**src/rtl/scan_sel_seq_pkg.sv**
```systemverilog
// Shared types and sizes for the channel-scan sequencer.
// State encodings are fixed so they stay stable in debug dumps.
package scan_sel_seq_pkg;

   localparam int NUM_CH = 8;
   localparam int SEL_W  = 3;

   typedef enum logic [1:0] {
      IDLE = 2'd0,
      SCAN = 2'd1,
      FIN  = 2'd2
   } state_e;

endpackage

```
**src/rtl/scan_next_ch.sv**
```systemverilog
// Combinational channel search.
// With first_i set it returns the lowest enabled channel; otherwise it returns the next
// enabled channel above cur_i, wrapping to the lowest one when nothing lies above.
module scan_next_ch
   import scan_sel_seq_pkg::*;
(
   input  logic [NUM_CH-1:0] mask_i,
   input  logic [SEL_W-1:0]  cur_i,
   input  logic              first_i,
   output logic [SEL_W-1:0]  nxt_o,
   output logic              found_above_o,
   output logic              any_o
);

   logic [SEL_W-1:0] lowest;
   logic [SEL_W-1:0] above;
   logic             found;

   // Descending scan: the last hit written is the lowest qualifying index.
   always_comb begin
      lowest = '0;
      above  = '0;
      found  = 1'b0;
      for (int i = NUM_CH - 1; i >= 0; i--) begin
         if (mask_i[i]) begin
            lowest = SEL_W'(i);
            if (!first_i && (i > int'(cur_i))) begin
               above = SEL_W'(i);
               found = 1'b1;
            end
         end
      end
   end

   assign nxt_o         = found ? above : lowest;
   assign found_above_o = found;
   assign any_o         = |mask_i;

endmodule

```
**src/rtl/scan_sel_seq.sv**
```systemverilog
// Channel-scan sequencer feeding a 3-to-8 decoder: walks the enabled channels of a
// latched mask, holding each for dwell+1 cycles, in one-shot or continuous mode.
module scan_sel_seq
   import scan_sel_seq_pkg::*;
#(
   parameter int DWELL_W = 8
) (
   input  logic               clk,
   input  logic               rst_n,
   input  logic               start_i,
   input  logic               stop_i,
   input  logic               one_shot_i,
   input  logic [DWELL_W-1:0] dwell_i,
   input  logic [NUM_CH-1:0]  ch_mask_i,
   output logic               sel_a_o,
   output logic               sel_b_o,
   output logic               sel_c_o,
   output logic               sel_valid_o,
   output logic               ch_strobe_o,
   output logic               busy_o,
   output logic               done_o
);

   state_e             state_q;
   logic [SEL_W-1:0]   sel_q;
   logic               valid_q, strobe_q, busy_q, done_q;
   logic               stop_pend_q, one_shot_q;
   logic [DWELL_W-1:0] cnt_q, dwell_q;
   logic [NUM_CH-1:0]  mask_q;

   logic               in_idle;
   logic [NUM_CH-1:0]  srch_mask;
   logic [SEL_W-1:0]   nxt;
   logic               found_above, any;
   logic               last_cyc, end_scan;

   // One search instance serves both lookups: the live mask in IDLE, the latched one in SCAN.
   assign in_idle   = (state_q == IDLE);
   assign srch_mask = in_idle ? ch_mask_i : mask_q;

   scan_next_ch u_next (
      .mask_i        (srch_mask),
      .cur_i         (sel_q),
      .first_i       (in_idle),
      .nxt_o         (nxt),
      .found_above_o (found_above),
      .any_o         (any)
   );

   assign last_cyc = (cnt_q == dwell_q);
   assign end_scan = stop_pend_q | stop_i | (!found_above & one_shot_q);

   always_ff @(posedge clk or negedge rst_n) begin
      if (!rst_n) begin
         state_q     <= IDLE;
         sel_q       <= '0;
         valid_q     <= 1'b0;
         strobe_q    <= 1'b0;
         busy_q      <= 1'b0;
         done_q      <= 1'b0;
         stop_pend_q <= 1'b0;
         one_shot_q  <= 1'b0;
         cnt_q       <= '0;
         dwell_q     <= '0;
         mask_q      <= '0;
      end else begin
         case (state_q)
            IDLE: begin
               done_q   <= 1'b0;
               strobe_q <= 1'b0;
               if (start_i) begin
                  mask_q      <= ch_mask_i;
                  dwell_q     <= dwell_i;
                  one_shot_q  <= one_shot_i;
                  cnt_q       <= '0;
                  stop_pend_q <= 1'b0;
                  if (any) begin
                     state_q  <= SCAN;
                     sel_q    <= nxt;
                     valid_q  <= 1'b1;
                     strobe_q <= 1'b1;
                     busy_q   <= 1'b1;
                  end else begin
                     state_q <= FIN;
                     done_q  <= 1'b1;
                  end
               end
            end
            SCAN: begin
               if (stop_i) stop_pend_q <= 1'b1;
               if (last_cyc) begin
                  cnt_q <= '0;
                  if (end_scan) begin
                     state_q  <= FIN;
                     sel_q    <= '0;
                     valid_q  <= 1'b0;
                     strobe_q <= 1'b0;
                     busy_q   <= 1'b0;
                     done_q   <= 1'b1;
                  end else begin
                     sel_q    <= nxt;
                     strobe_q <= 1'b1;
                  end
               end else begin
                  cnt_q    <= cnt_q + 1'b1;
                  strobe_q <= 1'b0;
               end
            end
            FIN: begin
               state_q     <= IDLE;
               done_q      <= 1'b0;
               stop_pend_q <= 1'b0;
            end
            default: begin
               state_q  <= IDLE;
               sel_q    <= '0;
               valid_q  <= 1'b0;
               strobe_q <= 1'b0;
               busy_q   <= 1'b0;
               done_q   <= 1'b0;
            end
         endcase
      end
   end

   assign sel_a_o     = sel_q[2];
   assign sel_b_o     = sel_q[1];
   assign sel_c_o     = sel_q[0];
   assign sel_valid_o = valid_q;
   assign ch_strobe_o = strobe_q;
   assign busy_o      = busy_q;
   assign done_o      = done_q;

endmodule

```
**config.mk**
```make
export PLATFORM = asap7
export DESIGN_NAME = scan_sel_seq
export DESIGN_NICKNAME = d
export VERILOG_FILES = /design/src/rtl/scan_sel_seq_pkg.sv /design/src/rtl/scan_next_ch.sv /design/src/rtl/scan_sel_seq.sv
export SDC_FILE = /design/constraint.sdc
export NUM_CORES = 1
export LEC_CHECK = 0
export ABC_AREA = 0
export BUFFER_PORTS_ARGS = -buffer_cell BUFx2_ASAP7_75t_R
export CAP_MARGIN = 20
export CORE_MARGIN = 1
export CORE_UTILIZATION = 60
export CORNER = WC
export CTS_BUF_LIST = BUFx8_ASAP7_75t_R
export DETAILED_ROUTE_END_ITERATION = 10
export PLACE_DENSITY = 0.83
export SLEW_MARGIN = 20
export SYNTH_ARGS = -nofsm -noshare
export SYNTH_HDL_FRONTEND = slang
export SYNTH_SLANG_ARGS = --single-unit
```
**constraint.sdc**
```tcl
# times in ps, capacitances in fF
create_clock -name clk -period 620 [get_ports clk]
set_input_delay 31 -clock clk [delete_from_list [all_inputs] [get_ports clk]]
set_output_delay 31 -clock clk [all_outputs]
set_load 0.5 [all_outputs]
```
==> results.txt, run 1 <==
WP data required -> 657 ps
Final setup TNS -> 0 ps
Final setup vio count -> 0
Detail Route M4 WL -> 55 µm
Critical path endpoint -> sel_q[2]$_DFFE_PN0P_
Commonest non-fill, non-tap cells in the layout -> 41 x BUFx2, 34 x DFFASRHQNx1, 34 x TIEHIx1, 28 x AO21x1, 24 x INVx1
Commonest non-fill, non-tap cell in the layout -> BUFx2
CTS tree -> built
Antenna Nets Post-Route -> 0
Synthesized area -> 30.27 µm²
PD cells -> 8280 nW/µm²
Die span in x -> 9.102 µm
Cells on worst reg2reg path -> 8
Cell variety after synth -> 31
Syn Inst Count -> 218
Critical R2R Launch -> state_q[0]$_DFFE_PN0P_
Layout fillers -> 252
Critical path fanouts, max -> 20
WS Path Type -> register to register
Clk slew on worst S/H paths -> 21 ps
Clock power frac -> 14.3%
GRT Util Overall -> 8.368%
CP Data Arrival Time -> 574 ps
Final core occ -> 73.61%
Tightest Hold Check Type -> input pin to register
Critical path origin -> state_q[0]$_DFFE_PN0P_
Pleak -> 323.1 nW
Max Freq -> 1859 MHz
Avg Inst Size Synth -> 0.1388 µm²
R2r endpoint -> sel_q[2]$_DFFE_PN0P_
Final period utilization -> 86.75%
Sw Share -> 38.32%
Gr ovfl total -> 0
Largest net degree at the start of global routing -> 35
Initial Utilization -> 60.95%
Hold Buf Count CTS -> 12
Synth warnings -> 1
Pint -> 186.4 µW
First-pass GRT wire length -> 867 µm
DRT Wirelength -> 510 µm
Drt drc -> 0
Routed len/inst -> 1.491 µm
DRT iter0 DRCs -> 55
WL M3 -> 236 µm
Die footprint -> 82.85 µm²
Post-route minimum period -> 537.8 ps
M2 WL -> 203 µm
Port Buffers -> 27
DP HPWL -> 372.2 µm
Flop pwr share -> 32.2%
Area Growth Syn to Fin -> 20.76%
Fin nets -> 310
Root Buffer -> BUFx8
Row count -> 26
Max Cap Viol -> 0
CP Launch Type -> register
DIE HEIGHT -> 9.102 µm
Core footprint -> 49.66 µm²
Clock sinks -> 34
Status -> finished clean
Share of cells above drive strength 1 -> 28.28%
Routability cong. -> 0.5432
Hold Path Depth -> 2
Antenna diode count -> 0
P_sw -> 116.0 µW
Post-CTS Setup Inserts -> 0
CTS buffer count -> 5
Sequential area share after synthesis -> 42.58%
Clock Tree Buf Depth -> 2
Vias per Instance -> 6.415
RSZ-0062 raised after global routing -> false
Skew-Pair Late Insertion Delay -> 66 ps
Gate power share -> 53.4%
Vias -> 2194
Worst vdd ir -> 2.207 mV
Post-CTS resize count -> 0
Slew Viols, Final -> 0
Drt first pass iters -> 3
Synth Register Bits -> 34
H-tree depth reported by CTS -> 2
Slew @ Worst Pin -> 223.2 ps
Relative slew slack -> 30.25%
Final Hold Vio Count -> 0
Crit end category -> register
Clk_skew -> 3.017 ps
Vias in the first global route -> 2022
I/O pins -> 28
R2r setup slk -> 82 ps
==> how the worst min path moves through the flow <==
| stage | from | end |
|---|---|---|
| finish | ch_mask_i[6] | mask_q[6]$_DFFE_PN0P_ |
| global route | ch_mask_i[1] | mask_q[1]$_DFFE_PN0P_ |
| CTS | ch_mask_i[5] | mask_q[5]$_DFFE_PN0P_ |
| detailed placement | dwell_i[7] | dwell_q[7]$_DFFE_PN0P_ |
| global placement | one_shot_i | one_shot_q$_DFFE_PN0P_ |
| floorplan | rst_n | busy_o$_DFFE_PN0P_ |
==> stage by stage <==
step | area (µm²) | total power, mW | instances | hold WS [ps] | setup slack [ps]
floorplan | 31.71 | 0.2416 | 251 | 2.752 | 135.4
global placement | 34.53 | 0.2558 | 322 | 67.08 | 94.20
detailed placement | 34.53 | 0.2576 | 322 | 67.51 | 87.35
CTS | 36.55 | 0.3028 | 342 | 0.09220 | 83.73
global route | 36.55 | 0.3150 | 342 | 0.4142 | 70.11
finish | 36.55 | 0.3027 | 342 | 0.8022 | 82.17
==> cells by family (layout without fill, tap and decap cells) <==
| logic type | Yosys count | count (layout) | share of synthesized area (%) |
|---|---|---|---|
| xor gates and xnor gates | 12 | 12 | 6.358 |
| DFF | 34 | 34 | 42.58 |
| buffers and inverters | 35 | 74 | 6.599 |
| AOI/OAI and AO/OA | 57 | 57 | 19.80 |
| other | 1 | 34 | 0.1445 |
| and+or+nand+nor | 79 | 79 | 24.52 |
==> Yosys cell counts, drive strengths merged <==
| library cell | instances | area share, % |
|---|---|---|
| OR3 | 14 | 4.0 |
| NOR3 | 2 | 1.1 |
| BUF | 12 | 3.3 |
| AOI21 | 7 | 2.7 |
| XNOR2 | 9 | 4.8 |
| NOR2 | 22 | 6.4 |
| XOR2 | 3 | 1.6 |
| TIEHI | 1 | 0.14 |
| OA211 | 2 | 0.77 |
| DFFASRHQN | 34 | 43 |
| NAND3 | 1 | 0.53 |
| INV | 23 | 3.3 |
| OR5 | 2 | 0.77 |
| AND5 | 3 | 1.2 |
| NAND2 | 9 | 2.6 |
| AO22 | 4 | 1.7 |
| OR4 | 1 | 0.34 |
| OR2 | 9 | 2.6 |
| AND2 | 6 | 1.9 |
| AOI22 | 2 | 0.96 |
| AO32 | 5 | 1.9 |
| OA21 | 3 | 1.0 |
| AO21 | 28 | 8.1 |
| AOI211 | 1 | 0.58 |
| AND4 | 5 | 1.7 |
| OAI21 | 4 | 1.5 |
| AO221 | 1 | 0.48 |
| AND3 | 5 | 1.4 |
==> registers in the layout, indices dropped and copies added (netlist names) <==
register and flops:
dwell_q 8, sel_q 3, stop_pend_q 1, one_shot_q 1, ch_strobe_o 1, cnt_q 8
state_q 2, mask_q 8, busy_o 1, done_o 1
==> critical path, stage by stage (launching register included) <==
cell and delay (ps):
DFFASRHQNx1 126, NAND2x1 31, BUFx3 59, AND4x1 79, OR5x1 51, OA21x2 40, OR2x2 33, AND5x1 61
AO21x1 26
==> power by group through the flow <==
stage | registers (mW) | logic, mW | clock network, mW
floorplan | 0.0935 | 0.148 | 0
global placement | 0.0979 | 0.158 | 0
detailed placement | 0.0982 | 0.159 | 0
CTS | 0.0974 | 0.162 | 0.0439
global route | 0.0990 | 0.171 | 0.0452
finish | 0.0976 | 0.162 | 0.0434
==> layer usage <==
metal | part of all wire (%) | GRT usage (%)
M4 | 11 | 3.443
M5 | 2.7 | 2.202
M7 | 0 | 0
M2 | 40 | 20.33
M3 | 46 | 15.24
M6 | 0 | 0
==> layout make-up <==
class | instances | area [µm²] | area share [%]
Clock buffer | 6 | 1.050 | 2.872
Clock inverter | 2 | 0.1021 | 0.2792
Inverter | 23 | 1.006 | 2.752
Multi-Input combinational cell | 148 | 15.34 | 41.96
Sequential cell | 34 | 12.89 | 35.26
Tap cell | 52 | 1.516 | 4.148
Tie cell | 34 | 1.487 | 4.069
Timing Repair Buffer | 43 | 3.164 | 8.656
Power figures use the tool's default switching activity.
==> run 2, diff against run 1 <==
- BUFFER_PORTS_ARGS: -buffer_cell BUFx2_ASAP7_75t_R -> -buffer_cell BUFx4_ASAP7_75t_R
==> run 2 against run 1 <==
Flip-flop and latch count is the same. Global-route usage decreased by 0.13 points. Cell area hardly changed. Combinational power about the same. Non-clock buffer count is 11 lower. Maximum frequency shrank 3.4%. Final cell count fell by 3.2%. Critical path depth unchanged. Hold slack better by 4.6 ps. First-iteration DRC count up 16%. Setup slack got worse by 19 ps. Clock-buffer cell count did not move. Critical path type unchanged. Highest routed layer unchanged.
==> results.txt, run 2 (synthesis results as in run 1) <==
Status -> finished clean
Worst vdd ir -> 2.164 mV
RSZ-0062 raised after global routing -> false
Critical path endpoint -> sel_q[2]$_DFFE_PN0P_
Critical path fanouts, max -> 20
WP data required -> 658 ps
Vias in the first global route -> 1929
Final period utilization -> 89.78%
Cells on worst reg2reg path -> 8
Initial Utilization -> 60.95%
Routed len/inst -> 1.523 µm
CP Launch Type -> register
Slew @ Worst Pin -> 128.3 ps
Post-CTS resize count -> 0
Detail Route M4 WL -> 51 µm
CTS tree -> built
Fin nets -> 299
Regs by FF count -> cnt_q (8), dwell_q (8), mask_q (8)
Tightest Hold Check Type -> input pin to async pin
Die footprint -> 82.85 µm²
Pint -> 189.2 µW
WS Path Type -> register to register
Pwr Total -> 306.9 µW
Antenna diode count -> 0
Placement Setup Slack -> 70.75 ps
Hold Buf Count CTS -> 1
Slew Viols, Final -> 0
Clock sinks -> 34
Drt first pass iters -> 3
Vias -> 2140
Row count -> 26
Vias per Instance -> 6.465
Largest net degree at the start of global routing -> 35
Core footprint -> 49.66 µm²
Critical path origin -> state_q[0]$_DFFE_PN0P_
Clk_skew -> 2.786 ps
Skew-Pair Late Insertion Delay -> 67 ps
Critical R2R Launch -> state_q[0]$_DFFE_PN0P_
Relative slew slack -> 59.89%
CTS buffer count -> 5
Drt drc -> 0
I/O pins -> 28
Gate power share -> 53.7%
DP HPWL -> 386.6 µm
R2r endpoint -> sel_q[2]$_DFFE_PN0P_
PD cells -> 8393 nW/µm²
Antenna Nets Post-Route -> 0
Final setup TNS -> 0 ps
Post-route minimum period -> 556.6 ps
Gr ovfl total -> 0
CP Data Arrival Time -> 594 ps
Area Growth Syn to Fin -> 20.81%
WL M3 -> 241 µm
DRT Wirelength -> 504 µm
Final setup vio count -> 0
Clk slew on worst S/H paths -> 22 ps
DRT iter0 DRCs -> 64
Final instance area -> 36.57 µm²
Port Buffers -> 27
Placed cell area -> 35.30 µm²
Root Buffer -> BUFx8
Die span in x -> 9.102 µm
GRT Util Overall -> 8.234%
Clock power frac -> 14.6%
M2 WL -> 200 µm
Commonest non-fill, non-tap cells in the layout -> 34 x DFFASRHQNx1, 34 x TIEHIx1, 28 x AO21x1, 27 x BUFx4, 23 x INVx1
Clock Tree Buf Depth -> 2
Pleak -> 335.8 nW
Max Cap Viol -> 0
Share of cells above drive strength 1 -> 25.81%
First-pass GRT wire length -> 848 µm
Crit end category -> register
R2r setup slk -> 63 ps
Final WS setup -> 63.39 ps
Post-CTS Setup Inserts -> 0
Final Hold Vio Count -> 0
Max Freq -> 1797 MHz
Flop pwr share -> 31.7%
Routability cong. -> 0.5657
H-tree depth reported by CTS -> 2
Max layer used -> M5
P_sw -> 117.3 µW
Sw Share -> 38.23%
DIE HEIGHT -> 9.102 µm
[run 2: stage by stage]
stage / instances / utilization [%] / hold WS, ps
CTS: 331 / 73.63 / 5.200
global route: 331 / 73.63 / 4.035
detailed placement: 322 / 71.08 / 63.12
floorplan: 251 / - / 2.752
finish: 331 / 73.63 / 5.418
global placement: 322 / 71.08 / 62.86
[run 2: layout make-up]
cell class | count | area [µm²]
tie | 34 | 1.487
fill | 275 | 13.09
timing repair buffer | 32 | 3.135
sequential | 34 | 12.89
inverter | 23 | 1.006
tap | 52 | 1.516
multi-input combinational | 148 | 15.34
clock buffer | 6 | 1.050
clock inverter | 2 | 0.1458
[run 2: layer usage]
metal,global-route usage (%),up-vias
M3,15.24,123
M4,3.237,17
M2,19.93,1170
M6,0,0
M1,-,830
M5,2.095,0
M7,0,-
[run 2: worst min path at each step]
stage / start / endpoint / slack [ps] / cells after the start
after CTS: dwell_i[5] / dwell_q[5]$_DFFE_PN0P_ / 5 / 2
after global routing: dwell_i[4] / dwell_q[4]$_DFFE_PN0P_ / 4 / 2
after global placement: rst_n / sel_q[0]$_DFFE_PN0P_ / 63 / 1
final: rst_n / sel_q[0]$_DFFE_PN0P_ / 5 / 2
after detailed placement: rst_n / sel_q[1]$_DFFE_PN0P_ / 63 / 1
after floorplan: rst_n / busy_o$_DFFE_PN0P_ / 3 / 0
[run 2: power groups by stage]
stage	Combinational [mW]	Sequential (mW)	Clock (mW)
detailed placement	0.163	0.0980	0
global route	0.173	0.0986	0.0468
CTS	0.164	0.0971	0.0452
floorplan	0.148	0.0935	0
global placement	0.162	0.0976	0
finish	0.165	0.0972	0.0450
[run 2: worst max-delay path, stage by stage (launching register included)]
cell,delay [ps]
DFFASRHQNx1,122
NAND2x1,31
BUFx2,74
AND4x1,85
OR5x1,53
OA21x2,41
OR2x2,34
AND5x1,60
AO21x1,26
